$ cat src/rtl/prga_pkg.sv
// Shared definitions for the RC4 keystream generator / decryptor.
//   AW, DW  : default address/data width of the S, ct and pt memories.
//   state_t : controller states.
package prga_pkg;

    localparam int AW = 8;
    localparam int DW = 8;

    typedef enum logic [4:0] {
        IDLE,
        RDL1,
        RDL2,
        WRL,
        INCI,
        RDI1,
        RDI2,
        CALCJ,
        RDJ1,
        RDJ2,
        WRI,
        WRJ,
        RDK1,
        RDK2,
        RDC1,
        RDC2,
        WRP,
        DONE
    } state_t;

endpackage

$ cat src/rtl/prga_decrypt_if.sv
// Bus bundle of prga_decrypt: en/rdy handshake plus the S memory
// (read/write), ciphertext memory (read-only) and plaintext memory
// (write-only) ports.
//   master : the decryptor (drives rdy, addresses, write data, enables)
//   slave  : the environment (drives en and memory read data)
interface prga_decrypt_if;
    import prga_pkg::*;

    logic          en;
    logic          rdy;
    logic [AW-1:0] s_addr;
    logic [DW-1:0] s_rddata;
    logic [DW-1:0] s_wrdata;
    logic          s_wren;
    logic [AW-1:0] ct_addr;
    logic [DW-1:0] ct_rddata;
    logic [AW-1:0] pt_addr;
    logic [DW-1:0] pt_wrdata;
    logic          pt_wren;

    modport master (
        input  en,
        output rdy,
        output s_addr,
        input  s_rddata,
        output s_wrdata,
        output s_wren,
        output ct_addr,
        input  ct_rddata,
        output pt_addr,
        output pt_wrdata,
        output pt_wren
    );

    modport slave (
        output en,
        input  rdy,
        input  s_addr,
        output s_rddata,
        input  s_wrdata,
        input  s_wren,
        input  ct_addr,
        output ct_rddata,
        input  pt_addr,
        input  pt_wrdata,
        input  pt_wren
    );

endinterface

$ cat src/rtl/prga_decrypt.sv
// RC4 PRGA keystream generator and decryptor.
// Reads the S-box left in S memory by the key scheduler, runs the PRGA
// swap loop (writing S back), and XORs the keystream with a length-prefixed
// ciphertext to produce a length-prefixed plaintext.
// Ports:
//   clk  : clock, all logic on the rising edge
//   rst  : synchronous active-high reset
//   bus  : prga_decrypt_if.master (en/rdy handshake, S/ct/pt memory ports)
// Every memory read holds its address for two cycles and captures read data
// at the end of the second one, so both combinational and registered RAMs
// work. All outputs are registered: each output register is loaded on the
// edge that enters the state which needs it.
module prga_decrypt
    import prga_pkg::*;
(
    input  logic          clk,
    input  logic          rst,
    prga_decrypt_if.master bus
);

    state_t present_state;
    state_t next_state;

    logic [AW-1:0] i;
    logic [AW-1:0] j;
    logic [AW-1:0] k;
    logic [DW-1:0] len;
    logic [DW-1:0] si;
    logic [DW-1:0] sj;
    logic [DW-1:0] pad;

    always_ff @(posedge clk) begin
        if (rst) present_state <= IDLE;
        else     present_state <= next_state;
    end

    always_comb begin
        next_state = present_state;
        case (present_state)
            IDLE:    if (bus.en) next_state = RDL1;
            RDL1:    next_state = RDL2;
            RDL2:    next_state = WRL;
            WRL:     next_state = (len == '0) ? DONE : INCI;
            INCI:    next_state = RDI1;
            RDI1:    next_state = RDI2;
            RDI2:    next_state = CALCJ;
            CALCJ:   next_state = RDJ1;
            RDJ1:    next_state = RDJ2;
            RDJ2:    next_state = WRI;
            WRI:     next_state = WRJ;
            WRJ:     next_state = RDK1;
            RDK1:    next_state = RDK2;
            RDK2:    next_state = RDC1;
            RDC1:    next_state = RDC2;
            RDC2:    next_state = WRP;
            WRP:     next_state = (k < len) ? INCI : DONE;
            DONE:    next_state = IDLE;
            default: next_state = IDLE;
        endcase
    end

    always_ff @(posedge clk) begin
        if (rst) begin
            bus.rdy       <= 1'b1;
            bus.s_addr    <= '0;
            bus.s_wrdata  <= '0;
            bus.s_wren    <= 1'b0;
            bus.ct_addr   <= '0;
            bus.pt_addr   <= '0;
            bus.pt_wrdata <= '0;
            bus.pt_wren   <= 1'b0;
            i             <= '0;
            j             <= '0;
            k             <= '0;
            len           <= '0;
            si            <= '0;
            sj            <= '0;
            pad           <= '0;
        end else begin
            // Write enables are single-cycle pulses; addresses and data hold.
            bus.s_wren  <= 1'b0;
            bus.pt_wren <= 1'b0;
            case (present_state)
                IDLE: begin
                    if (bus.en) begin
                        bus.rdy     <= 1'b0;
                        bus.ct_addr <= '0;
                        i           <= '0;
                        j           <= '0;
                        k           <= '0;
                    end
                end
                RDL2: begin
                    // Length goes straight to pt[0] during WRL.
                    len           <= bus.ct_rddata;
                    bus.pt_addr   <= '0;
                    bus.pt_wrdata <= bus.ct_rddata;
                    bus.pt_wren   <= 1'b1;
                end
                INCI: begin
                    i          <= i + 1'b1;
                    k          <= k + 1'b1;
                    bus.s_addr <= i + 1'b1;
                end
                RDI2: begin
                    si <= bus.s_rddata;
                end
                CALCJ: begin
                    j          <= j + si;
                    bus.s_addr <= j + si;
                end
                RDJ2: begin
                    // S[i] <= sj. si and sj are both captured before either
                    // write, so i == j degenerates to two identical writes.
                    sj           <= bus.s_rddata;
                    bus.s_addr   <= i;
                    bus.s_wrdata <= bus.s_rddata;
                    bus.s_wren   <= 1'b1;
                end
                WRI: begin
                    bus.s_addr   <= j;
                    bus.s_wrdata <= si;
                    bus.s_wren   <= 1'b1;
                end
                WRJ: begin
                    bus.s_addr <= si + sj;
                end
                RDK2: begin
                    pad         <= bus.s_rddata;
                    bus.ct_addr <= k;
                end
                RDC2: begin
                    bus.pt_addr   <= k;
                    bus.pt_wrdata <= pad ^ bus.ct_rddata;
                    bus.pt_wren   <= 1'b1;
                end
                DONE: begin
                    bus.rdy <= 1'b1;
                end
                default: ;
            endcase
        end
    end

endmodule

$ cat src/flat_wrapper.sv
// flat-port wrapper written by rule: the top's interface ports become plain ports
module prga_decrypt_flat import prga_pkg::*;
  (clk, rst, bus_en, bus_rdy, bus_s_addr, bus_s_rddata, bus_s_wrdata, bus_s_wren, bus_ct_addr, bus_ct_rddata, bus_pt_addr, bus_pt_wrdata, bus_pt_wren);
  prga_decrypt_if bus_i ();
  input  logic clk;
  input  logic rst;
  input wire logic [$bits(bus_i.en)-1:0] bus_en;
  output wire logic [$bits(bus_i.rdy)-1:0] bus_rdy;
  output wire logic [$bits(bus_i.s_addr)-1:0] bus_s_addr;
  input wire logic [$bits(bus_i.s_rddata)-1:0] bus_s_rddata;
  output wire logic [$bits(bus_i.s_wrdata)-1:0] bus_s_wrdata;
  output wire logic [$bits(bus_i.s_wren)-1:0] bus_s_wren;
  output wire logic [$bits(bus_i.ct_addr)-1:0] bus_ct_addr;
  input wire logic [$bits(bus_i.ct_rddata)-1:0] bus_ct_rddata;
  output wire logic [$bits(bus_i.pt_addr)-1:0] bus_pt_addr;
  output wire logic [$bits(bus_i.pt_wrdata)-1:0] bus_pt_wrdata;
  output wire logic [$bits(bus_i.pt_wren)-1:0] bus_pt_wren;
  assign bus_i.en = bus_en;
  assign bus_rdy = bus_i.rdy;
  assign bus_s_addr = bus_i.s_addr;
  assign bus_i.s_rddata = bus_s_rddata;
  assign bus_s_wrdata = bus_i.s_wrdata;
  assign bus_s_wren = bus_i.s_wren;
  assign bus_ct_addr = bus_i.ct_addr;
  assign bus_i.ct_rddata = bus_ct_rddata;
  assign bus_pt_addr = bus_i.pt_addr;
  assign bus_pt_wrdata = bus_i.pt_wrdata;
  assign bus_pt_wren = bus_i.pt_wren;
  prga_decrypt u_core (.clk(clk), .rst(rst), .bus(bus_i));
endmodule
$ cat config.mk
export PLATFORM = asap7
export DESIGN_NAME = prga_decrypt_flat
export DESIGN_NICKNAME = d
export VERILOG_FILES = /design/src/rtl/prga_pkg.sv /design/src/rtl/prga_decrypt_if.sv /design/src/rtl/prga_decrypt.sv /design/src/flat_wrapper.sv
export SDC_FILE = /design/constraint.sdc
export NUM_CORES = 1
export LEC_CHECK = 0
export BUFFER_PORTS_ARGS = -buffer_cell BUFx4_ASAP7_75t_R
export CORE_AREA = 1 1 13.1 13.3
export CORNER = BC
export CTS_CLUSTER_SIZE = 20
export DETAILED_ROUTE_END_ITERATION = 8
export DIE_AREA = 0 0 14.1 14.3
export MAX_ROUTING_LAYER = M5
export PLACE_DENSITY = 0.81
export SYNTH_ARGS = -nofsm -noshare
export SYNTH_HDL_FRONTEND = slang
export SYNTH_SLANG_ARGS = --single-unit
$ cat constraint.sdc
# times in ps, capacitances in fF
create_clock -name clk -period 290 [get_ports clk]
set_input_delay 29 -clock clk [delete_from_list [all_inputs] [get_ports clk]]
set_output_delay 29 -clock clk [all_outputs]
set_load 1 [all_outputs]
# After elaboration in Yosys (flattened, before gate mapping)

Index checks and enable logic that the tools add are counted.

Input bits: 19
Output and inout bits: 43
Register bits: 104
Logic and storage cells: 72

Mux-type cells: 17
Bitwise operators: 1
Reduce and logical (&&, ||, !) cells: 15
Add/sub/neg operators: 4
Eq/ne operators: 18
Magnitude comparators: 1

Operators with widths:

| kind                                                             | number |
|---|---|
| 8-bit case mux with 2 select lines                               | 7 |
| 5-bit case mux with 17 select lines                              | 1 |
| 5-bit by 4-bit == test with 1-bit output (second input constant) | 8 |
| 8-bit case mux with 5 select lines                               | 1 |
| 5-bit by 3-bit == test with 1-bit output (second input constant) | 4 |
| 8-bit by 1-bit adder with 8-bit output (second input constant)   | 2 |
| 8-bit adder                                                      | 2 |
| 5-bit two-way mux                                                | 3 |
| 2-bit nonzero test                                               | 6 |
| 5-bit by 2-bit == test with 1-bit output (second input constant) | 2 |
| 5-bit == test (second input constant)                            | 2 |
| 8-bit zero test                                                  | 1 |
| 8-bit less-than comparator                                       | 1 |
| 8-bit two-way mux                                                | 1 |
| 2-bit AND reduction                                              | 4 |
| 8-bit XOR                                                        | 1 |
| 5-bit by 1-bit == test with 1-bit output (second input constant) | 1 |
| 5-bit zero test                                                  | 1 |
| 5-bit nonzero test                                               | 1 |
| 2-bit OR reduction                                               | 2 |
| 1-bit two-way mux                                                | 3 |
| 2-bit inequality test (second input constant)                    | 1 |
| 1-bit case mux with 2 select lines                               | 1 |

# Logic depth before layout (Yosys ltp)

Gate-level depths: netlist of run 1.

Word-level depth: 3
Gate-level depth with buffers: 11
Depth with buffers taken out: 10

# Worst setup path after synthesis of run 1

No wires, ideal clock.

Path type: register to register
Start: register u_core.si[1]
End: register u_core.bus.s_addr[6] (netlist name)
Data required time: 276.0 ps
Cell stages (with the launch flop): 11
Setup slack: 31.0 ps
Library setup time: 14.0 ps
Clock period less this slack: 259.0 ps
Arrival: 245.0 ps
Cell sequence: DFFHQNx1 INVx1 FAx1 MAJx2 MAJx2 MAJx2 MAJx2 XNOR2x2 NAND2x1 OA211x2 AOI211x1

Longest elaborated chain between the ends: 2
Elaborated cells on any way between the ends: 3
Classes of those cells: add/sub (2); mux (1)

Ends and longest elaborated chain:

| item                                  | RTL line                                 | source |
|---|---|---|
| start, declared                       | prga_decrypt.sv:28                       | `logic [DW-1:0] si;` |
| start signal, assigned                | prga_decrypt.sv:106                      | `si <= bus.s_rddata;` |
| 8-bit adder, on equally long branches | prga_decrypt.sv:126, prga_decrypt.sv:110 |  |
| 8-bit case mux with 5 select lines *  | prga_decrypt.sv:83                       | `case (present_state)` |

Every way passes the cells marked *; elsewhere a longest branch is shown, timed or not.
A chain may end at the register's enable or synchronous reset.

# Final worst setup path of run 1

Start: register u_core.si[0]
End: register u_core.bus.s_addr[6] (netlist name)

Longest elaborated chain between the ends: 2
Elaborated cells on any way between the ends: 3
Classes of those cells: add/sub (2); mux (1)

Ends and longest elaborated chain:

| item                                  | RTL line |
|---|---|
| 8-bit adder, on equally long branches | prga_decrypt.sv:126, prga_decrypt.sv:110 |
| 8-bit case mux with 5 select lines *  | prga_decrypt.sv:83 |

Marked as above.

==> results of run 1 <==
[worst register-to-register path: stages, from the launching register on]
cell	delay (ps)
DFFHQNx1	55
NOR2x1	17
FAx1	23
MAJx2	26
MAJx2	22
MAJx2	21
MAJx2	21
XNOR2x2	21
NAND2x1	7
OA211x2	29
AOI211x1	11
[state kept, by name, summed over array words and instances, names as in the netlist]
register,count
u_core.i,8
u_core.bus.pt_wrdata,8
u_core.bus.pt_wren,1
u_core.present_state,5
u_core.bus.s_addr,8
u_core.bus.pt_addr,8
u_core.len,8
u_core.bus.ct_addr,8
u_core.si,8
u_core.j,8
u_core.pad,8
u_core.k,8
u_core.bus.s_wren,1
u_core.sj,8
u_core.bus.s_wrdata,8
u_core.bus.rdy,1
[power by group through the flow]
| stage | clock network (mW) | logic, mW | registers [mW] |
|---|---|---|---|
| final | 0.376 | 0.213 | 0.594 |
| after global routing | 0.391 | 0.222 | 0.595 |
| after global placement | 0 | 0.210 | 0.616 |
| after detailed placement | 0 | 0.213 | 0.616 |
| after floorplan | 0 | 0.182 | 0.608 |
| after CTS | 0.377 | 0.214 | 0.594 |
[cell usage in the layout, fill, tap and decap left out, drive strengths merged, types with 12 or more instances in the layout]
master,instances
OA21,51
NAND2,47
INV,77
AND3,17
OA211,40
NOR2,33
AND2,43
DFFHQN,104
BUF,91
OR3,26
XNOR2,23
AO21,27
OAI21,12
OAI22,18
[stage by stage]
step	hold WS [ps]	utilization	cells	total power [mW]
finish	3.787	0.6391	795	1.184
global route	1.206	0.6391	795	1.208
CTS	2.742	0.6391	795	1.184
detailed placement	40.48	0.6235	779	0.8290
global placement	40.66	0.6235	779	0.8255
floorplan	39.04	-	663	0.7894
[cell type report]
cell class              instances  area [um^2]  area share
clock buffers                  15        2.202     0.02355
flip-flops and latches        104        30.33      0.3243
multi-input cells             433        47.30      0.5058
repair buffers                 76        7.582     0.08109
well taps                      90        2.624     0.02807
inverters                      77        3.470     0.03711
[worst paths after layout]
path	endpoint	slack, ps
min reg2reg	u_core.bus.s_addr[2]$_SDFFE_PP0P_	41
min	u_core.len[7]$_SDFFE_PP0P_	4
max reg2reg	u_core.bus.s_addr[6]$_SDFFE_PP0P_	26
max	u_core.bus.s_addr[6]$_SDFFE_PP0P_	26
[cells by family (layout without fill, tap and decap cells)]
| kind of cell | after synthesis | after routing | share of synthesized area |
|---|---|---|---|
| xor gates and xnor gates | 31 | 31 | 0.05912 |
| adders and majority gates | 13 | 13 | 0.02176 |
| buffers and inverters | 126 | 168 | 0.08773 |
| AOI/OAI and AO/OA | 192 | 192 | 0.2646 |
| and+or+nand+nor | 197 | 197 | 0.2104 |
| DFF | 104 | 104 | 0.3564 |
[layer usage]
metal | track usage | routed length (um) | up-vias | share of wire
M7 | - | 0 | - | 0
M6 | - | 0 | 0 | 0
M1 | - | - | 2334 | -
M2 | 0.2377 | 661 | 3192 | 0.42
M4 | 0.02436 | 123 | 50 | 0.078
M5 | 0.02386 | 36 | 0 | 0.023
M3 | 0.1869 | 762 | 350 | 0.48
==> results by group, run 1 <==
Run status
  • Status: completed

Cells and area
  • Share of cells above drive strength 1: 0.4184
  • N_diodes: 0
  • Layout net count: 722
  • Post-route cell area: 93.50 um^2
  • Synthesis-to-layout area growth: 9.887%
  • Filler Cell Count: 768

STA
  • Min Tclk post-route: 264.0 ps
  • Least-Margin Pin Slew: 116.6 ps
  • Number of max-slew violations in the final report: 0
  • FMAX: 3787 MHz
  • Final worst path period share: 0.9105
  • Setup Skew: 3.542 ps
  • Setup TNS: 0 ps
  • Worst setup margin: 25.95 ps
  • RSZ-0062 raised after global routing: no
  • Slew margin rel.: 0.6357
  • Final Hold Fails: 0
  • Final setup fails: 0

Logic synthesis
  • Seq/Total Area, Yosys: 0.3564
  • Post-synth top area cell: DFFHQNx1
  • Syn Inst Count: 663
  • Syn Area/Cell: 0.1283 um^2
  • Synth cell types: 42
  • Commonest cells post-synth: DFFHQNx1, INVx1, OA21x2, NAND2x1, AND2x2
  • Leading post-synthesis cells by cell area: DFFHQNx1, OA21x2, OA211x2, NAND2x1, AND2x2
  • Top FF cell, synth: DFFHQNx1
  • Post-synth ARST share: 0
  • Synth Net Count: 684
  • Synth Register Bits: 104
  • Synth warnings: 1
  • Mapped Area: 85.09 um^2
  • Count leader, synth: DFFHQNx1
  • Top-area cell type share of the netlist area: 0.3564

CTS
  • PostCTS Resize Cnt: 0
  • Clk sinks: 104
  • Cts hold-fix bufs: 1
  • CTS tree: done
  • Num CTS Buffers: 9
  • Clock Latency Late Sink: 50 ps
  • Clock root buffer: BUFx4
  • Clk buf depth: 2
  • Setup Buffers After CTS: 0
  • Clock slew seen by the registers of the worst setup and hold paths: 22 ps
  • CTS H-tree lvls: 3

Global route
  • Pin count of the biggest net entering global routing: 45
  • Vias in the first global route: 5450
  • Global-route wire length before repair: 2.579 mm
  • GR Overflow Total: 0
  • All-Layer GR Usage: 0.1263

Worst setup path
  • Critical-path top delay cell: DFFHQNx1
  • Crit path launch: u_core.si[0]$_SDFFE_PP0P_
  • CP arrival: 302 ps
  • Worst path cell trace: NOR2x1 > FAx1 > MAJx2 > MAJx2 > MAJx2 > MAJx2 > XNOR2x2 > NAND2x1 > OA211x2 > AOI211x1
  • Crit path max-delay family: adder cells
  • WP data required: 328 ps
  • Worst path bufs/invs: 0
  • CP max stage delay: 55 ps
  • R2r worst-path depth: 10
  • CP Class: reg -> reg
  • Reg2Reg Launch Point: u_core.si[0]$_SDFFE_PP0P_
  • CP startpoint kind: flop
  • Crit path top cell by count: MAJx2
  • Worst-path fanout max: 6
  • Critical path depth in cells: 10
  • Nature of the critical path endpoint: flop

Floorplanning
  • Core area: 146.3 um^2
  • Initial Util: 0.5816
  • Die area: 201.6 um^2
  • Vert. Die Dim: 14.30 um
  • I/O pins: 62
  • # rows: 45
  • Die Wd: 14.10 um

Power and ir drop
  • Gate power share: 0.180
  • IR drop worst, VDD: 3.845 mV
  • Static Leakage: 64.87 nW
  • Sequential fraction of design power: 0.502
  • Sw power: 0.3065 mW
  • Power density over the cells: 12660 nW/um^2
  • Part of the power in the clock network: 0.318
  • Internal Power: 0.8770 mW
  • Sw Ratio: 0.2590

Run
  • Max-Cap Viols: 0

Routing
  • Routed Antenna Nets: 0
  • Initial DRC count: 122
  • Routed WL: 1.583 mm
  • Drt pass-1 iters: 4
  • Detailed-route DRC error count: 0
  • Wire per inst: 1.991 um
  • Vias: 5926
  • DR vias/cell: 7.454

Placed design
  • Place WS: 32.57 ps
  • Hpwl dp: 1.187 mm
  • Area of placed instances: 91.23 um^2
  • Placer Congestion: 0.6293
  • PortBufs: 61

Min path
  • Hold WC Path Type: in -> reg
  • Hold_sp: bus_ct_rddata[7]
  • Hold path depth: 2
Note: power is estimated with default switching activity, not from simulation.
==> run 2, diff against run 1 <==
--- a/config.mk
+++ b/config.mk
@@ -6,13 +6,13 @@
 export NUM_CORES = 1
 export LEC_CHECK = 0
 export BUFFER_PORTS_ARGS = -buffer_cell BUFx4_ASAP7_75t_R
-export CORE_AREA = 1 1 13.1 13.3
+export CORE_AREA = 1 1 13.7 13.9
 export CORNER = BC
 export CTS_CLUSTER_SIZE = 20
 export DETAILED_ROUTE_END_ITERATION = 8
-export DIE_AREA = 0 0 14.1 14.3
+export DIE_AREA = 0 0 14.7 14.9
 export MAX_ROUTING_LAYER = M5
-export PLACE_DENSITY = 0.81
+export PLACE_DENSITY = 0.77
 export SYNTH_ARGS = -nofsm -noshare
 export SYNTH_HDL_FRONTEND = slang
 export SYNTH_SLANG_ARGS = --single-unit
==> constraint.sdc (replaced) <==
# times in ps, capacitances in fF
create_clock -name clk -period 240 [get_ports clk]
set_input_delay 24 -clock clk [delete_from_list [all_inputs] [get_ports clk]]
set_output_delay 24 -clock clk [all_outputs]
set_load 1 [all_outputs]
==> run 2 against run 1 <==
- the run now ends with setup timing unresolved
- largest cell class unchanged
- setup slack lost 29 ps
- critical path type unchanged
- highest routed layer unchanged
- clock power grew 13%
- flip-flop and latch count is the same
- worst hold slack lost 1.3 ps
- final cell count grew 7.7%
- non-clock buffer count grew 56
- global-route usage grew 0.15 points
- first-iteration DRC count grew 25%
- sequential power grew 20%
- critical path depth is the same
- fmax grew 8.5%
==> results by group, run 2 (synthesis gave the netlist of run 1 again) <==
Run status
  • Status: finished, violations left (was completed)
  • Violated checks: setup timing

Floorplanning
  • Core area: 160.4 um^2 (was 146.3 um^2)
  • I/O pins: 62 (unchanged)
  • Initial Util: 0.5306 (was 0.5816)
  • Die area: 219.0 um^2 (was 201.6 um^2)
  • Vert. Die Dim: 14.90 um (was 14.30 um)
  • Die Wd: 14.70 um (was 14.10 um)
  • # rows: 47 (was 45)

STA
  • Least-Margin Pin Slew: 127.6 ps (was 116.6 ps)
  • Setup Skew: 3.557 ps (was 3.542 ps)
  • Final worst path period share: 1.014 (was 0.9105)
  • Slew margin rel.: 0.6013 (was 0.6357)
  • Final setup fails: 1 (was 0)
  • Number of max-slew violations in the final report: 0 (unchanged)
  • RSZ-0062 raised after global routing: yes (was no)
  • Min Tclk post-route: 243.3 ps (was 264.0 ps)
  • FMAX: 4110 MHz (was 3787 MHz)
  • Final Hold Fails: 0 (unchanged)
  • Worst setup margin: -3.335 ps (was 25.95 ps)

Global route
  • GR Overflow Total: 0 (unchanged)
  • Pin count of the biggest net entering global routing: 59 (was 45)
  • All-Layer GR Usage: 0.1278 (was 0.1263)
  • Global-route wire length before repair: 2.818 mm (was 2.579 mm)
  • Vias in the first global route: 5886 (was 5450)

Power and ir drop
  • Power density over the cells: 14400 nW/um^2 (was 12660 nW/um^2)
  • Static Leakage: 71.71 nW (was 64.87 nW)
  • IR drop worst, VDD: 5.390 mV (was 3.845 mV)

Run
  • Max-Cap Viols: 0 (unchanged)

Worst setup path
  • WP data required: 279 ps (was 328 ps)
  • CP arrival: 282 ps (was 302 ps)
  • Nature of the critical path endpoint: flop (unchanged)
  • R2r setup slk: -3 ps (was 26 ps)
  • CP startpoint kind: flop (unchanged)
  • Worst-path fanout max: 3 (was 6)
  • CP Class: reg -> reg (unchanged)

Min path
  • Hold WC Path Type: in -> reg (unchanged)

Routing
  • Drt pass-1 iters: 4 (unchanged)
  • Initial DRC count: 153 (was 122)
  • Vias: 6223 (was 5926)
  • Detailed-route DRC error count: 0 (unchanged)
  • DR vias/cell: 7.270 (was 7.454)
  • Routed Antenna Nets: 0 (unchanged)
  • Routed WL: 1.732 mm (was 1.583 mm)
  • Wire per inst: 2.023 um (was 1.991 um)

CTS
  • Clk sinks: 104 (unchanged)
  • CTS tree: done (unchanged)
  • Clock root buffer: BUFx4 (unchanged)
  • Clock slew seen by the registers of the worst setup and hold paths: 23 ps (was 22 ps)
  • Num CTS Buffers: 9 (unchanged)
  • Clk buf depth: 2 (unchanged)
  • Clock Latency Late Sink: 51 ps (was 50 ps)
  • CTS H-tree lvls: 3 (unchanged)

Placed design
  • Place WS: -1.287 ps (was 32.57 ps)
  • PortBufs: 61 (unchanged)
  • Placer Congestion: 0.6117 (was 0.6293)
  • Hpwl dp: 1.317 mm (was 1.187 mm)
  • Area of placed instances: 94.99 um^2 (was 91.23 um^2)
  • Inst Count DP: 823 (was 779)

Cells and area
  • N_diodes: 0 (unchanged)
  • Synthesis-to-layout area growth: 15.56% (was 9.887%)
  • Commonest non-fill, non-tap cell in the layout: DFFHQNx1 (unchanged)
  • Final core utilization: 0.6132 (was 0.6391)
  • Layout net count: 778 (was 722)
  • Post-route cell area: 98.33 um^2 (was 93.50 um^2)
  • Non-Filler Instances: 856 (was 795)
  • Filler Cell Count: 790 (was 768)
  • Most frequent cells in the layout: DFFHQNx1, INVx1, BUFx4 (unchanged)
  • Share of cells above drive strength 1: 0.4659 (was 0.4184)
[run 2: what timing repair did]
item	CTS	global route
gates resized for setup	1	0
endpoints found under the hold margin	23	0
endpoints found under the setup margin	1	3
pin swaps	1	7
gates cloned	0	0
setup buffers	1	1
hold buffers	15	0
[run 2: final cells by class]
type                    count  area (um^2)  share of cell area
flip-flops and latches    104        30.34              0.3086
inverters                  77        3.485             0.03544
clock inverters             4       0.3937            0.004004
multi-input cells         433        47.36              0.4816
well taps                  94        2.741             0.02788
repair buffers            132        12.39              0.1260
clock buffers              12        1.618             0.01646
[run 2: final timing paths]
kind,cells after the start,startpoint,endpoint
worst min register to register,1,u_core.bus.s_addr[2]$_SDFFE_PP0P_,u_core.bus.s_addr[2]$_SDFFE_PP0P_
worst max-delay path,10,u_core.si[0]$_SDFFE_PP0P_,u_core.bus.s_addr[6]$_SDFFE_PP0P_
worst min-delay path,3,bus_ct_rddata[6],u_core.bus.pt_wrdata[6]$_SDFFE_PP0P_
worst max register to register,10,u_core.si[0]$_SDFFE_PP0P_,u_core.bus.s_addr[6]$_SDFFE_PP0P_
[run 2: power breakdown]
group | internal (mW) | leakage (nW) | switching [mW]
Clock | 0.188 | 1.68 | 0.236
Combinational | 0.145 | 52.9 | 0.135
Sequential | 0.688 | 17.2 | 0.0240
Total | 1.02 | 71.7 | 0.396
[run 2: worst max-delay path: stages, from the launching register on]
cell	delay, ps
DFFHQNx1	46
BUFx3	18
NOR2x2	9
FAx1	23
MAJx2	23
MAJx2	19
MAJx2	18
MAJx2	17
XNOR2x2	24
OA211x2	22
AOI211x1	11
[run 2: metal layers]
layer  vias up  share of wire  GRT usage  wire [um]
M3         367           0.49     0.1945        844
M2        3361           0.40     0.2370        686
M4          50          0.098    0.02701        169
M5           0          0.018    0.01804         32
M1        2445              -          -          -
M6           0              0          -          0
M7           -              0          -          0
[run 2: metrics by stage]
step                      power, mW  setup TNS [ps]  hold slack [ps]
final                         1.416          -3.335            2.513
after CTS                     1.418          -3.863            2.070
after floorplan              0.9540          -9.776            35.08
after global placement        1.009               0            40.21
after detailed placement      1.012          -1.287            40.40
after global routing          1.447          -9.587            1.371
==> run 3, diff against run 2 <==
--- a/config.mk
+++ b/config.mk
@@ -13,6 +13,7 @@
 export DIE_AREA = 0 0 14.7 14.9
 export MAX_ROUTING_LAYER = M5
 export PLACE_DENSITY = 0.77
+export SKIP_LAST_GASP = 1
 export SYNTH_ARGS = -nofsm -noshare
 export SYNTH_HDL_FRONTEND = slang
 export SYNTH_SLANG_ARGS = --single-unit
==> run 3 against run 2 <==
- the flow still finishes with violations (setup timing)
- first-iteration DRC count fell by 4.6%
- flip-flop and latch count unchanged
- final cell count unchanged
- clock power hardly changed
- clock skew barely moved
- non-clock buffer count unchanged
- sequential share of layout area barely moved
- critical endpoint unchanged
==> results by group, run 3 (synthesis gave the netlist of run 1 again) <==
CTS
  • CTS tree: done (unchanged)
  • Clock Latency Late Sink: 51 ps (about the same)
  • Clk buf depth: 2 (unchanged)
  • CTS H-tree lvls: 3 (unchanged)
  • Clock root buffer: BUFx4 (unchanged)
  • Clock slew seen by the registers of the worst setup and hold paths: 23 ps (about the same)
  • Clk sinks: 104 (unchanged)
  • Num CTS Buffers: 9 (unchanged)

Floorplanning
  • Initial Util: 0.5306 (unchanged)
  • I/O pins: 62 (unchanged)
  • # rows: 47 (unchanged)
  • Die Wd: 14.70 um (unchanged)
  • Core area: 160.4 um^2 (unchanged)
  • Die area: 219.0 um^2 (unchanged)
  • Vert. Die Dim: 14.90 um (unchanged)

Cells and area
  • Area of the multi-input gates: 47.30 um^2 (was 47.36 um^2)
  • Non-Filler Instances: 856 (unchanged)
  • Commonest non-fill, non-tap cell in the layout: DFFHQNx1 (unchanged)
  • Most frequent cells in the layout: DFFHQNx1, INVx1, BUFx4 (unchanged)
  • Filler Cell Count: 792 (was 790)
  • Layout net count: 778 (unchanged)
  • Share of cells above drive strength 1: 0.4646 (was 0.4659)
  • N_diodes: 0 (unchanged)
  • Synthesis-to-layout area growth: 15.49% (was 15.56%)
  • Register area: 30.34 um^2 (unchanged)

Power and ir drop
  • IR drop worst, VDD: 5.382 mV (was 5.390 mV)
  • Power density over the cells: 14410 nW/um^2 (was 14400 nW/um^2)
  • Static Leakage: 71.70 nW (was 71.71 nW)
  • Total power: 1.416 mW (about the same)

Global route
  • Pin count of the biggest net entering global routing: 59 (unchanged)
  • Global-route wire length before repair: 2.817 mm (was 2.818 mm)
  • GR Overflow Total: 0 (unchanged)
  • All-Layer GR Usage: 0.1278 (about the same)
  • Vias in the first global route: 5884 (was 5886)

Worst setup path
  • CP Class: reg -> reg (unchanged)
  • CP arrival: 283 ps (was 282 ps)
  • WP data required: 278 ps (was 279 ps)
  • Nature of the critical path endpoint: flop (unchanged)
  • CP startpoint kind: flop (unchanged)
  • Worst-path fanout max: 3 (unchanged)

Run status
  • Violated checks: setup timing (unchanged)
  • Status: finished, violations left (unchanged)

STA
  • Setup Skew: 3.571 ps (was 3.557 ps)
  • FMAX: 4078 MHz (was 4110 MHz)
  • Least-Margin Pin Slew: 126.5 ps (was 127.6 ps)
  • Min Tclk post-route: 245.2 ps (was 243.3 ps)
  • Final setup fails: 1 (unchanged)
  • Final Hold Fails: 0 (unchanged)
  • RSZ-0062 raised after global routing: yes (unchanged)
  • Number of max-slew violations in the final report: 0 (unchanged)
  • Final worst path period share: 1.022 (was 1.014)
  • Worst setup margin: -5.206 ps (was -3.335 ps)
  • Slew margin rel.: 0.6048 (was 0.6013)

Routing
  • DR vias/cell: 7.313 (was 7.270)
  • Initial DRC count: 146 (was 153)
  • Wire per inst: 2.023 um (unchanged)
  • Routed WL: 1.732 mm (unchanged)
  • Detailed-route DRC error count: 0 (unchanged)
  • Routed Antenna Nets: 0 (unchanged)
  • Vias: 6260 (was 6223)
  • Drt pass-1 iters: 4 (unchanged)

Placed design
  • Placer Congestion: 0.6117 (unchanged)
  • PortBufs: 61 (unchanged)
  • Hpwl dp: 1.317 mm (unchanged)
  • Inst Count DP: 823 (unchanged)

Min path
  • Hold WC Path Type: in -> reg (unchanged)

Run
  • Max-Cap Viols: 0 (unchanged)
-- run 3: cell types whose count changed in the layout (fill, tap and decap cells not counted) --
cell	before	now
NOR2x2	1	0
NOR2x1	32	33
-- run 3: final cells by class --
| type | instances | area share |
|---|---|---|
| Tap cell | 94 | 0.02789 |
| Multi-Input combinational cell | 433 | 0.4813 |
| Clock inverter | 4 | 0.004006 |
| Timing Repair Buffer | 132 | 0.1261 |
| Inverter | 77 | 0.03546 |
| Sequential cell | 104 | 0.3088 |
| Clock buffer | 12 | 0.01647 |
-- run 3: path summary, 6_finish.rpt --
| path | startpoint | to | slack, ps | depth (start not counted) |
|---|---|---|---|---|
| worst max-delay path | u_core.si[0]$_SDFFE_PP0P_ | u_core.bus.s_addr[6]$_SDFFE_PP0P_ | -5 | 10 |
| worst min-delay path | bus_ct_rddata[6] | u_core.bus.pt_wrdata[6]$_SDFFE_PP0P_ | 3 | 3 |
| worst max register to register | u_core.si[0]$_SDFFE_PP0P_ | u_core.bus.s_addr[6]$_SDFFE_PP0P_ | -5 | 10 |
| worst min register to register | u_core.bus.s_addr[2]$_SDFFE_PP0P_ | u_core.bus.s_addr[2]$_SDFFE_PP0P_ | 41 | 1 |
-- run 3: per-layer routing --
metal	track usage	vias to the layer above	part of all wire	wire length [um]
M1	-	2445	-	-
M2	0.2371	3392	0.39	681
M3	0.1944	382	0.49	843
M4	0.02701	41	0.10	176
M5	0.01804	0	0.017	30
M6	-	0	0	0
M7	-	-	0	0
-- run 3: power by group --
| part | leakage, nW | internal [mW] | switching (mW) | total (mW) |
|---|---|---|---|---|
| Combinational | 52.9 | 0.145 | 0.135 | 0.280 |
| Clock | 1.68 | 0.188 | 0.236 | 0.424 |
| Sequential | 17.2 | 0.688 | 0.0241 | 0.712 |
-- run 3: what timing repair did --
item | CTS | global route
hold endpoints to repair | 23 | 0
endpoints found under the setup margin | 1 | 2
gates resized for setup | 0 | 0
setup buffers | 1 | 1
pin swaps | 1 | 1
hold buffers | 15 | 0
-- run 3: stage by stage --
stage	hold slack (ps)	utilization	setup slack (ps)	cell area, um^2	TNS [ps]
final	2.834	0.6128	-5.206	98.27	-5.206
after floorplan	35.08	-	-9.776	85.18	-9.776
after detailed placement	40.40	0.5924	-1.287	94.99	-1.287
after global placement	40.21	0.5924	0.4807	94.99	0
after CTS	2.070	0.6123	-5.601	98.18	-5.601
after global routing	1.371	0.6128	-11.39	98.27	-11.39
-- run 3: worst max-delay path, stage by stage, from the launching register on --
cell      delay [ps]
DFFHQNx1          46
BUFx3             17
NOR2x1            11
FAx1              25
MAJx2             23
MAJx2             19
MAJx2             18
MAJx2             17
XNOR2x2           24
OA211x2           22
AOI211x1          11
